==> src/rtl/serial_add_ctrl_if.sv <==
// rtl/serial_add_ctrl_if.sv - operand/result handshake bundle for the serial adder
interface serial_add_ctrl_if #(
  parameter int WIDTH = 8
);
  logic             start;
  logic [WIDTH-1:0] a;
  logic [WIDTH-1:0] b;
  logic [WIDTH-1:0] sum;
  logic             cout;
  logic             busy;
  logic             done;

  modport master (
    output start, a, b,
    input  sum, cout, busy, done
  );

  modport slave (
    input  start, a, b,
    output sum, cout, busy, done
  );
endinterface

==> src/rtl/serial_add_ctrl.sv <==
// rtl/serial_add_ctrl.sv - bit-serial adder, LSB first, one bit per RUN cycle
module serial_add_ctrl #(
  parameter int WIDTH = 8
) (
  input  logic             clk,
  input  logic             rst,
  serial_add_ctrl_if.slave bus
);
  localparam int CW = $clog2(WIDTH);

  typedef enum logic [1:0] {IDLE, RUN, DONE} state_t;

  state_t           state;
  logic [WIDTH-1:0] a_sh;
  logic [WIDTH-1:0] b_sh;
  logic [WIDTH-2:0] res_sh;
  logic             carry;
  logic [CW-1:0]    cnt;
  logic [WIDTH-1:0] sum_q;
  logic             cout_q;
  logic             busy_q;
  logic             done_q;

  logic ha1_s, ha1_c, ha2_s, ha2_c, bit_s, bit_c;
  logic [WIDTH-1:0] res_nxt;

  // one full-adder slice from two half adders
  assign ha1_s = a_sh[0] ^ b_sh[0];
  assign ha1_c = a_sh[0] & b_sh[0];
  assign ha2_s = ha1_s ^ carry;
  assign ha2_c = ha1_s & carry;
  assign bit_s = ha2_s;
  assign bit_c = ha1_c | ha2_c;

  // new bit enters at the MSB; the oldest bit falls out of the shift register
  assign res_nxt = {bit_s, res_sh};

  always_ff @(posedge clk) begin
    if (rst) begin
      state  <= IDLE;
      a_sh   <= '0;
      b_sh   <= '0;
      res_sh <= '0;
      carry  <= 1'b0;
      cnt    <= '0;
      sum_q  <= '0;
      cout_q <= 1'b0;
      busy_q <= 1'b0;
      done_q <= 1'b0;
    end else begin
      case (state)
        IDLE: begin
          if (bus.start) begin
            a_sh   <= bus.a;
            b_sh   <= bus.b;
            carry  <= 1'b0;
            cnt    <= '0;
            busy_q <= 1'b1;
            state  <= RUN;
          end
        end
        RUN: begin
          res_sh <= res_nxt[WIDTH-1:1];
          a_sh   <= a_sh >> 1;
          b_sh   <= b_sh >> 1;
          carry  <= bit_c;
          if (cnt == CW'(WIDTH - 1)) begin
            sum_q  <= res_nxt;
            cout_q <= bit_c;
            busy_q <= 1'b0;
            done_q <= 1'b1;
            state  <= DONE;
          end else begin
            cnt <= cnt + 1'b1;
          end
        end
        DONE: begin
          done_q <= 1'b0;
          if (bus.start) begin
            a_sh   <= bus.a;
            b_sh   <= bus.b;
            carry  <= 1'b0;
            cnt    <= '0;
            busy_q <= 1'b1;
            state  <= RUN;
          end else begin
            state <= IDLE;
          end
        end
        default: state <= IDLE;
      endcase
    end
  end

  assign bus.sum  = sum_q;
  assign bus.cout = cout_q;
  assign bus.busy = busy_q;
  assign bus.done = done_q;
endmodule

==> src/flat_wrapper.sv <==
// flat-port wrapper written by rule: the top's interface ports become plain ports
module serial_add_ctrl_flat 
#(
  parameter int WIDTH = 8
)
  (clk, rst, bus_start, bus_a, bus_b, bus_sum, bus_cout, bus_busy, bus_done);
  serial_add_ctrl_if #(.WIDTH(WIDTH)) bus_i ();
  input  logic clk;
  input  logic rst;
  input wire logic [$bits(bus_i.start)-1:0] bus_start;
  input wire logic [$bits(bus_i.a)-1:0] bus_a;
  input wire logic [$bits(bus_i.b)-1:0] bus_b;
  output wire logic [$bits(bus_i.sum)-1:0] bus_sum;
  output wire logic [$bits(bus_i.cout)-1:0] bus_cout;
  output wire logic [$bits(bus_i.busy)-1:0] bus_busy;
  output wire logic [$bits(bus_i.done)-1:0] bus_done;
  assign bus_i.start = bus_start;
  assign bus_i.a = bus_a;
  assign bus_i.b = bus_b;
  assign bus_sum = bus_i.sum;
  assign bus_cout = bus_i.cout;
  assign bus_busy = bus_i.busy;
  assign bus_done = bus_i.done;
  serial_add_ctrl #(.WIDTH(WIDTH)) u_core (.clk(clk), .rst(rst), .bus(bus_i));
endmodule
==> config.mk <==
export PLATFORM = ihp-sg13g2
export DESIGN_NAME = serial_add_ctrl_flat
export DESIGN_NICKNAME = d
export VERILOG_FILES = /design/src/rtl/serial_add_ctrl_if.sv /design/src/rtl/serial_add_ctrl.sv /design/src/flat_wrapper.sv
export SDC_FILE = /design/constraint.sdc
export NUM_CORES = 1
export LEC_CHECK = 0
export BUFFER_PORTS_ARGS = -buffer_cell sg13g2_buf_1
export CORE_ASPECT_RATIO = 1.2
export CORE_MARGIN = 22
export CORE_UTILIZATION = 61
export CTS_CLUSTER_DIAMETER = 200
export DETAILED_ROUTE_END_ITERATION = 8
export GPL_TIMING_DRIVEN = 0
export MAX_ROUTING_LAYER = Metal4
export PLACE_DENSITY = 0.95
export SYNTH_ARGS = -nofsm -noshare
export SYNTH_HDL_FRONTEND = slang
export SYNTH_SLANG_ARGS = --single-unit
export TNS_END_PERCENT = 1
==> constraint.sdc <==
create_clock -name clk -period 2.05 [get_ports clk]
set_input_delay 0.3075 -clock clk [delete_from_list [all_inputs] [get_ports clk]]
set_output_delay 0.3075 -clock clk [all_outputs]
set_load 0.05 [all_outputs]
==> impl_metrics.tcl, run 1 <==
set metrics [dict create \
    drc 0 \
    gp_congestion 0.585 \
    cpLargestDelayFamily "buffers and inverters" \
    synth-compound-area-share 0.137 \
    cts_setup_buffers 0 \
    postLayoutCoreUtil 0.774 \
    multi_input_area_um2 1300 \
    vias 1704 \
    p_leak_nw 101 \
    tapCellCount 0 \
    internal_power_mw 1.32 \
    netlist_area_um2 3490 \
    layoutNonFillerInstCount 292 \
    synthMuxAreaShare 0 \
    rsz0062_at_grt "false" \
    synth.distinct_cells 22 \
    fmax_mhz 655 \
    cp_num_buf_inv 6 \
    start_util 0.640 \
    worstPathRequired_ns 2.13 \
    syn_area_per_cell_um2 17.4 \
    fp.coreArea_um2 5450 \
    grt_max_degree 9 \
    max-slew-margin-rel 0.905 \
    power_frac_clock 0.207 \
    antenna_cells 0 \
    synth_cells 200 \
    yosysTopAreaCellShare 0.562 \
    worst_path_most_repeated_cell "buf_1" \
    status "finished clean" \
    cts_tree "done" \
    wl_metal3_um 2670 \
    hold_viol 0 \
    p_seq_frac 0.703 \
    cp_max_fo 8 \
    synthTopCellsByCount "dfrbpq_1, nand2_1, nor2_1" \
    cts.sinks 40 \
    p_switching_uw 259 \
    yosysMostFrequentCell "dfrbpq_1" \
    critPathLaunchType "flop" \
    whs_ns 0.286 \
    cts_made_buffers 9 \
    setup_viol 0 \
    die_area_um2 14300 \
    cts-resized-gates 0 \
    clock_latency_ns 0.22 \
    synth_comb_area_leader "simple AND/OR/NAND/NOR gates" \
    cp-end-kind "flop" \
    path_clk_slew_ns 0.04 \
    period_share 0.745 \
    fill_cells 230 \
    metal2Wirelength_um 3670 \
    drv_slew 0 \
    crit_chain "buf_8 > buf_1 > nor2b_1 > buf_4 > buf_1 > buf_8 > buf_1 > a221oi_1 > nor3_1" \
    antenna_found_initial 0 \
    worstMarginPinSlew_ns 0.238 \
    grt_pass1_vias 1680 \
    numPortBuffers 28 \
    die_y_um 127 \
    grt_pass1_wl_um 10900 \
    drt_iter0_drc 116 \
    drive_gt1_frac 0.0753 \
    nets 313 \
    hold_buffers 0 \
    cts-root-buf "buf_4" \
    dp_cells 283 \
    first_pass_iters 4 \
    wire_per_inst_um 23.0 \
    vdd_ir_drop_max_uv 3740 \
    synth_area_leaders "dfrbpq_1, nand2_1, a221oi_1" \
    finalSetupTns_ns 0 \
    place_ws_ns 0.545 \
    yosysSeqAreaShare 0.562 \
    cp_slowest_cell "buf_1" \
    totalWireLength_um 6710 \
    swShare 0.164 \
    die_x_um 113 \
    yosys_warnings 1 \
    regArea_um2 1960 \
    yosys_most_used_dff "dfrbpq_1" \
    fin_skew_ns 0.00637 \
    clock_path_buffers 2 \
    synth_largest_area_cell "dfrbpq_1" \
    cpPeakStageDelay_ns 0.21 \
    yosys.area_share.simple 0.226 \
    num_rows 21 \
    hold_class "input port to flop" \
    h-tree-depth 3 \
    wl_metal4_um 373 \
    gr-total-overflow 0 \
    io_pins 30 \
    area_growth_pct 21.0 \
    drv_fanout 0 \
    ys_ff_latch 40 \
    period_needed_ns 1.53 \
    p_comb_frac 0.090 \
    hpwlAfterDp_um 5360 \
    viasPerCell 5.84 \
    maxCapViolCount 0 \
    grt_use_total 0.0973 \
    setup_ws_ns 0.523 \
    synth_xor_area_frac 0.00833 \
    p_per_area_nw_per_um2 374 \
    antenna_left 0 \
    cp.arrival_ns 1.61 \
    critical_path_class "flop to flop" \
]
[path summary, 6_finish.rpt]
path / start / end / slack, ns / depth (start not counted)
worst max-delay path: u_core.state[0] / u_core.b_sh[6] / 0.52 / 9
worst min-delay path: bus_b[7] / u_core.b_sh[7] / 0.29 / 3
worst min register to register: u_core.bus.sum[2] / u_core.bus.sum[2] / 0.30 / 2
worst max register to register: u_core.state[0] / u_core.b_sh[6] / 0.52 / 9
[metrics by stage]
stage,area [µm²],power (mW)
2_1_floorplan,3770,1.22
3_3_place_gp,3970,1.25
3_5_place_dp,4090,1.26
4_1_cts,4220,1.58
5_1_grt,4220,1.62
6_report,4220,1.58
[cells by family after synthesis]
logic type	Yosys count
other	1
xor gates and xnor gates	2
buffers and inverters	18
DFF	40
AOI/OAI and AO/OA	43
and+or+nand+nor	96
[area by class of cell]
cell class                      count  area share
Sequential cell                    40       0.465
Multi-Input combinational cell    141       0.307
Timing Repair Buffer               44      0.0757
Tie cell                           40      0.0688
Buffer                             16      0.0503
Clock buffer                        9      0.0310
Inverter                            2     0.00258
[cell usage in the layout, fill, tap and decap left out, drive strengths merged]
cell type	count
a22oi	3
nand3b	1
buf	69
nand2	33
inv	2
xnor2	2
nor3	15
nand2b	3
nand3	2
tiehi	40
nor2	26
a21oi	23
dfrbpq	40
o21ai	3
a221oi	14
nor2b	16
[metal layers]
layer,global-route usage,share of wire,up-vias
Metal4,0,0.056,0
Metal5,-,0,-
Metal1,-,-,867
Metal3,0.102,0.40,74
Metal2,0.189,0.55,763
[worst min-delay path: cells and delay by family]
family | cells | cell delay (ns)
AO/OA/AOI/OAI | 1 | 0.07
buffers and inverters | 1 | 0.05
AND/OR/NAND/NOR | 1 | 0.04
[flip-flops by register name, indices dropped and copies added, names as in the netlist]
| name | count |
|---|---|
| u_core.a_sh | 8 |
| u_core.b_sh | 8 |
| u_core.bus.busy | 1 |
| u_core.bus.cout | 1 |
| u_core.bus.done | 1 |
| u_core.bus.sum | 8 |
| u_core.carry | 1 |
| u_core.cnt | 3 |
| u_core.res_sh | 7 |
| u_core.state | 2 |
[power groups by stage]
stage | sequential (mW) | combinational, mW | clock, mW
after floorplan | 1.12 | 0.0979 | 0
after global placement | 1.12 | 0.126 | 0
final | 1.11 | 0.143 | 0.327
after detailed placement | 1.12 | 0.139 | 0
after global routing | 1.11 | 0.158 | 0.353
after CTS | 1.11 | 0.140 | 0.328
No activity file was read; power rests on OpenSTA's default activity.
==> inputs of run 2 (changes only) <==
- CORE_UTILIZATION: 61 -> 51
- PLACE_DENSITY: 0.95 -> 0.86
- clock period: 2.05 -> 1.23 ns (I/O delays scaled with it)
==> run 2 against run 1 <==
  * Core utilization down 12 points
  * Highest routed layer unchanged
  * Combinational power up 76%
  * Non-clock buffer count up 2
  * Total power up 67%
  * Clock power up 65%
  * Maximum frequency up 32%
  * Sequential power up 67%
  * Final area up 1.4%
  * Count of clock-buffer cells in the layout unchanged
==> impl_metrics.tcl, run 2 (synthesis gave the netlist of run 1 again) <==
set metrics [dict create \
    antenna_left 0 \
    multi_input_area_um2 1300 \
    reg2reg_to "u_core.cnt[1]" \
    cts-root-buf "buf_4" \
    r2r-start "u_core.state[0]" \
    rsz0062_at_grt "false" \
    grt_pass1_wl_um 10400 \
    cp_max_fo 8 \
    drt_iter0_drc 140 \
    hold_buffers 0 \
    finalSetupTns_ns 0 \
    grt_pass1_vias 1700 \
    die_area_um2 16100 \
    crit_chain "buf_8 > buf_4 > nor2b_2 > buf_8 > buf_1 > nand3b_1 > a21oi_1" \
    gr-total-overflow 0 \
    cts_tree "done" \
    regArea_um2 1960 \
    worst_path_most_repeated_cell "buf_8" \
    p_per_area_nw_per_um2 618 \
    critical_path_class "flop to flop" \
    clock_latency_ns 0.22 \
    tapCellCount 0 \
    drv_slew 0 \
    final_common_cell "buf_1" \
    hold_class "input port to flop" \
    maxCapViolCount 0 \
    period_share 0.938 \
    fill_cells 344 \
    setup_viol 0 \
    area_growth_pct 22.7 \
    setup_ws_ns 0.0759 \
    grt_use_total 0.0845 \
    fin_skew_ns 0.00554 \
    status "finished clean" \
    start_util 0.532 \
    grt_max_degree 9 \
    antenna_found_initial 0 \
    io_pins 30 \
    fmax_mhz 866 \
    cp-endpoint "u_core.cnt[1]" \
    reg2reg_depth 7 \
    drive_gt1_frac 0.0986 \
    nets 315 \
    first_pass_iters 4 \
    gp_congestion 0.599 \
    cp_num_buf_inv 4 \
    wire_per_inst_um 22.6 \
    mostFrequentLayoutCells "buf_1, dfrbpq_1, tiehi, nand2_1, nor2_1" \
    drv_fanout 0 \
    vdd_ir_drop_max_uv 6070 \
    num_rows 23 \
    hpwlAfterDp_um 5220 \
    cp-end-kind "flop" \
    vias 1645 \
    cp.depth 7 \
    critPathLaunch "u_core.state[0]" \
    cp.arrival_ns 1.25 \
    antenna_cells 0 \
    fp.coreArea_um2 6550 \
    period_needed_ns 1.15 \
    numPortBuffers 28 \
    hold_viol 0 \
    reg2reg_slack_ns 0.08 \
    cp_slowest_cell "dfrbpq_1" \
    cpPeakStageDelay_ns 0.19 \
    worstPathRequired_ns 1.32 \
    postLayoutCoreUtil 0.653 \
    drc 0 \
    h-tree-depth 3 \
    critPathLaunchType "flop" \
    p_leak_nw 161 \
    totalWireLength_um 6660 \
    clock_path_buffers 2 \
    max-slew-margin-rel 0.911 \
    viasPerCell 5.60 \
    worstMarginPinSlew_ns 0.224 \
    cpLargestDelayFamily "buffers and inverters" \
    die_x_um 119 \
    path_clk_slew_ns 0.04 \
    place_ws_ns -0.245 \
    cts_made_buffers 9 \
    die_y_um 135 \
    cts.sinks 40 \
]
## run 2: cell types whose count changed in the layout (fill, tap and decap cells not counted)
cell | before | now
buf_1 | 53 | 49
buf_2 | 0 | 2
buf_4 | 11 | 14
buf_8 | 5 | 6
nor2b_1 | 15 | 14
nor2b_2 | 1 | 2
## run 2: worst reg2reg max path: cells and delay by family (launching register included)
family / cells / stage delay, ns
AND/OR/NAND/NOR: 2 / 0.30
buffers and inverters: 4 / 0.45
AO/OA/AOI/OAI: 1 / 0.09
flip-flops: 1 / 0.19
## run 2: routing by layer
| metal | up-vias | wire length, µm | global-route usage |
|---|---|---|---|
| Metal2 | 740 | 3790 | 0.170 |
| Metal4 | 0 | 188 | 0 |
| Metal3 | 37 | 2670 | 0.0835 |
| Metal1 | 868 | - | - |
| Metal5 | - | 0 | - |
## run 2: cell type report
| cell class | count | area share |
|---|---|---|
| tie | 40 | 0.0679 |
| clock buffer | 9 | 0.0305 |
| timing repair buffer | 46 | 0.0878 |
| sequential | 40 | 0.458 |
| multi-input combinational | 141 | 0.304 |
| inverter | 2 | 0.00254 |
| buffer | 16 | 0.0496 |
## run 2: power by group
| group | internal [mW] | switching [mW] | total (mW) |
|---|---|---|---|
| combinational | 0.116 | 0.134 | 0.251 |
| sequential | 1.83 | 0.0234 | 1.85 |
| clock | 0.268 | 0.272 | 0.540 |
## run 2: worst min-delay path by stage
stage / from / end / slack, ns / depth (start not counted)
2_1_floorplan: u_core.res_sh[0] / u_core.bus.sum[0] / 0.27 / 2
3_3_place_gp: u_core.res_sh[0] / u_core.bus.sum[0] / 0.29 / 2
3_5_place_dp: u_core.bus.sum[6] / u_core.bus.sum[6] / 0.29 / 2
4_1_cts: bus_b[7] / u_core.b_sh[7] / 0.15 / 3
5_1_grt: bus_b[7] / u_core.b_sh[7] / 0.16 / 3
6_report: bus_b[7] / u_core.b_sh[7] / 0.16 / 3
## run 2: what timing repair did
action,CTS,global route
endpoints found under the setup margin,33,25
pin swaps,0,1
gates resized for setup,7,5
setup buffers,2,0
## run 2: stage by stage
stage          cell area (µm²)  power (mW)  instances  hold WS (ns)
2_1_floorplan             3770        2.03        239         0.273
3_3_place_gp              3970        2.08        267         0.286
3_5_place_dp              4090        2.10        283         0.287
4_1_cts                   4250        2.64        294         0.150
5_1_grt                   4280        2.73        294         0.158
6_report                  4280        2.64        294         0.164
==> inputs of run 3 (changes only) <==
- CELL_PAD_IN_SITES_DETAIL_PLACEMENT: not set -> 0
- CELL_PAD_IN_SITES_GLOBAL_PLACEMENT: not set -> 1
- CORE_UTILIZATION: 51 -> 41
==> run 3 against run 2 <==
  * Sequential power about the same
  * Combinational power about the same
  * Non-clock buffer count unchanged
  * Register-to-register slack gained 0.03 ns
  * Largest cell class unchanged
  * Global-route usage is 1.0 points lower
  * Hold slack got worse by 0.011 ns
  * Clock power rose by 1%
  * First-iteration DRC count shrank 16%
  * Core utilization is 13 points lower
  * Clock skew is 0.0029 ns lower
==> impl_metrics.tcl, run 3 (synthesis gave the netlist of run 1 again) <==
set metrics [dict create \
    status "finished clean" \
    cts_made_buffers 9 \
    grt_max_degree 9 \
    cts_tree "done" \
    numPortBuffers 28 \
    die_y_um 145 \
    rsz0062_at_grt "false" \
    vias 1575 \
    worstHoldStart "bus_b[7]" \
    hold_class "input port to flop" \
    drt_iter0_drc 118 \
    fill_cells 495 \
    worstPathRequired_ns 1.32 \
    reg2reg_to "u_core.b_sh[6]" \
    place_area_um2 4090 \
    reg2reg_slack_ns 0.11 \
    start_util 0.422 \
    die_x_um 128 \
    area_growth_pct 22.9 \
    stdcell_area_um2 4280 \
    setup_viol 0 \
    grt_pass1_wl_um 11000 \
    io_pins 30 \
    critical_path_class "flop to flop" \
    cp-end-kind "flop" \
    gr-total-overflow 0 \
    cp.arrival_ns 1.21 \
    period_needed_ns 1.12 \
    critPathLaunch "u_core.state[0]" \
    vdd_ir_drop_max_uv 3080 \
    grt_pass1_vias 1724 \
    r2r-start "u_core.state[0]" \
    hold_buffers 0 \
    h-tree-depth 3 \
    hold_viol 0 \
    antenna_left 0 \
    die_area_um2 18600 \
    drv_fanout 0 \
    tapCellCount 0 \
    antenna_cells 0 \
    clock_path_buffers 2 \
    antenna_found_initial 0 \
    p_per_area_nw_per_um2 617 \
    cts-root-buf "buf_4" \
    clock_latency_ns 0.22 \
    cp_max_fo 8 \
    cts.sinks 40 \
    gp_congestion 0.585 \
    nets 315 \
    worstMarginPinSlew_ns 0.228 \
    drive_gt1_frac 0.105 \
    power_mw 2.64 \
    period_share 0.914 \
    cp-endpoint "u_core.b_sh[6]" \
    viasPerCell 5.36 \
    fp.coreArea_um2 8260 \
    totalWireLength_um 6710 \
    drv_slew 0 \
    path_clk_slew_ns 0.04 \
    fin_skew_ns 0.00259 \
    grt_use_total 0.0745 \
    reg2reg_depth 10 \
    fmax_mhz 889 \
    critPathLaunchType "flop" \
    whs_ns 0.153 \
    wire_per_inst_um 22.8 \
    first_pass_iters 4 \
    p_leak_nw 263 \
    hpwlAfterDp_um 5240 \
    max-slew-margin-rel 0.909 \
    mostFrequentLayoutCells "buf_1, dfrbpq_1, tiehi, nand2_1, nor2_1" \
    maxCapViolCount 0 \
    drc 0 \
    final_common_cell "buf_1" \
    num_rows 26 \
]
run 3: metal layers:
layer,wire [µm],share of wire,track usage
Metal5,0,0,-
Metal4,219,0.033,0
Metal3,2860,0.43,0.0791
Metal2,3630,0.54,0.143
run 3: how the worst min path moves through the flow:
stage                             end  slack [ns]  cells after the start
CTS                    u_core.b_sh[7]        0.14                      3
finish                 u_core.b_sh[7]        0.15                      3
global placement    u_core.bus.sum[7]        0.29                      2
global route           u_core.b_sh[7]        0.14                      3
detailed placement  u_core.bus.sum[0]        0.29                      2
floorplan           u_core.bus.sum[0]        0.27                      2
run 3: power breakdown:
part | internal [mW] | switching [mW] | total (mW)
clock | 0.268 | 0.278 | 0.546
sequential | 1.83 | 0.0221 | 1.85
combinational | 0.117 | 0.131 | 0.248
run 3: final cells by class:
type,instances,area (µm²),share of cell area
sequential,40,1960,0.458
buffer,16,212,0.0496
tie,40,290,0.0678
clock buffer,9,131,0.0305
timing repair buffer,46,379,0.0886
multi-input combinational,141,1300,0.303
inverter,2,10.9,0.00254
run 3: through the flow:
stage	instances	utilization	worst slack [ns]	setup TNS, ns
after CTS	294	0.516	0.00614	0
after floorplan	239	-	0.414	0
after global placement	267	0.481	0.316	0
final	294	0.519	0.105	0
after detailed placement	283	0.495	-0.268	-4.84
after global routing	294	0.519	0.00575	0
run 3: critical path: stages (launching register included):
cell and delay, ns:
dfrbpq_1 0.19, buf_8 0.07, buf_4 0.11, nor2b_2 0.04, buf_4 0.07, buf_8 0.08, buf_8 0.07, buf_2 0.11
nor2b_1 0.07, a221oi_1 0.05, nor3_1 0.11
run 3: timing repair:
item | in CTS | in global routing
setup buffers | 2 | 0
pin swaps | 0 | 1
gates resized for setup | 8 | 5
endpoints found under the setup margin | 35 | 30
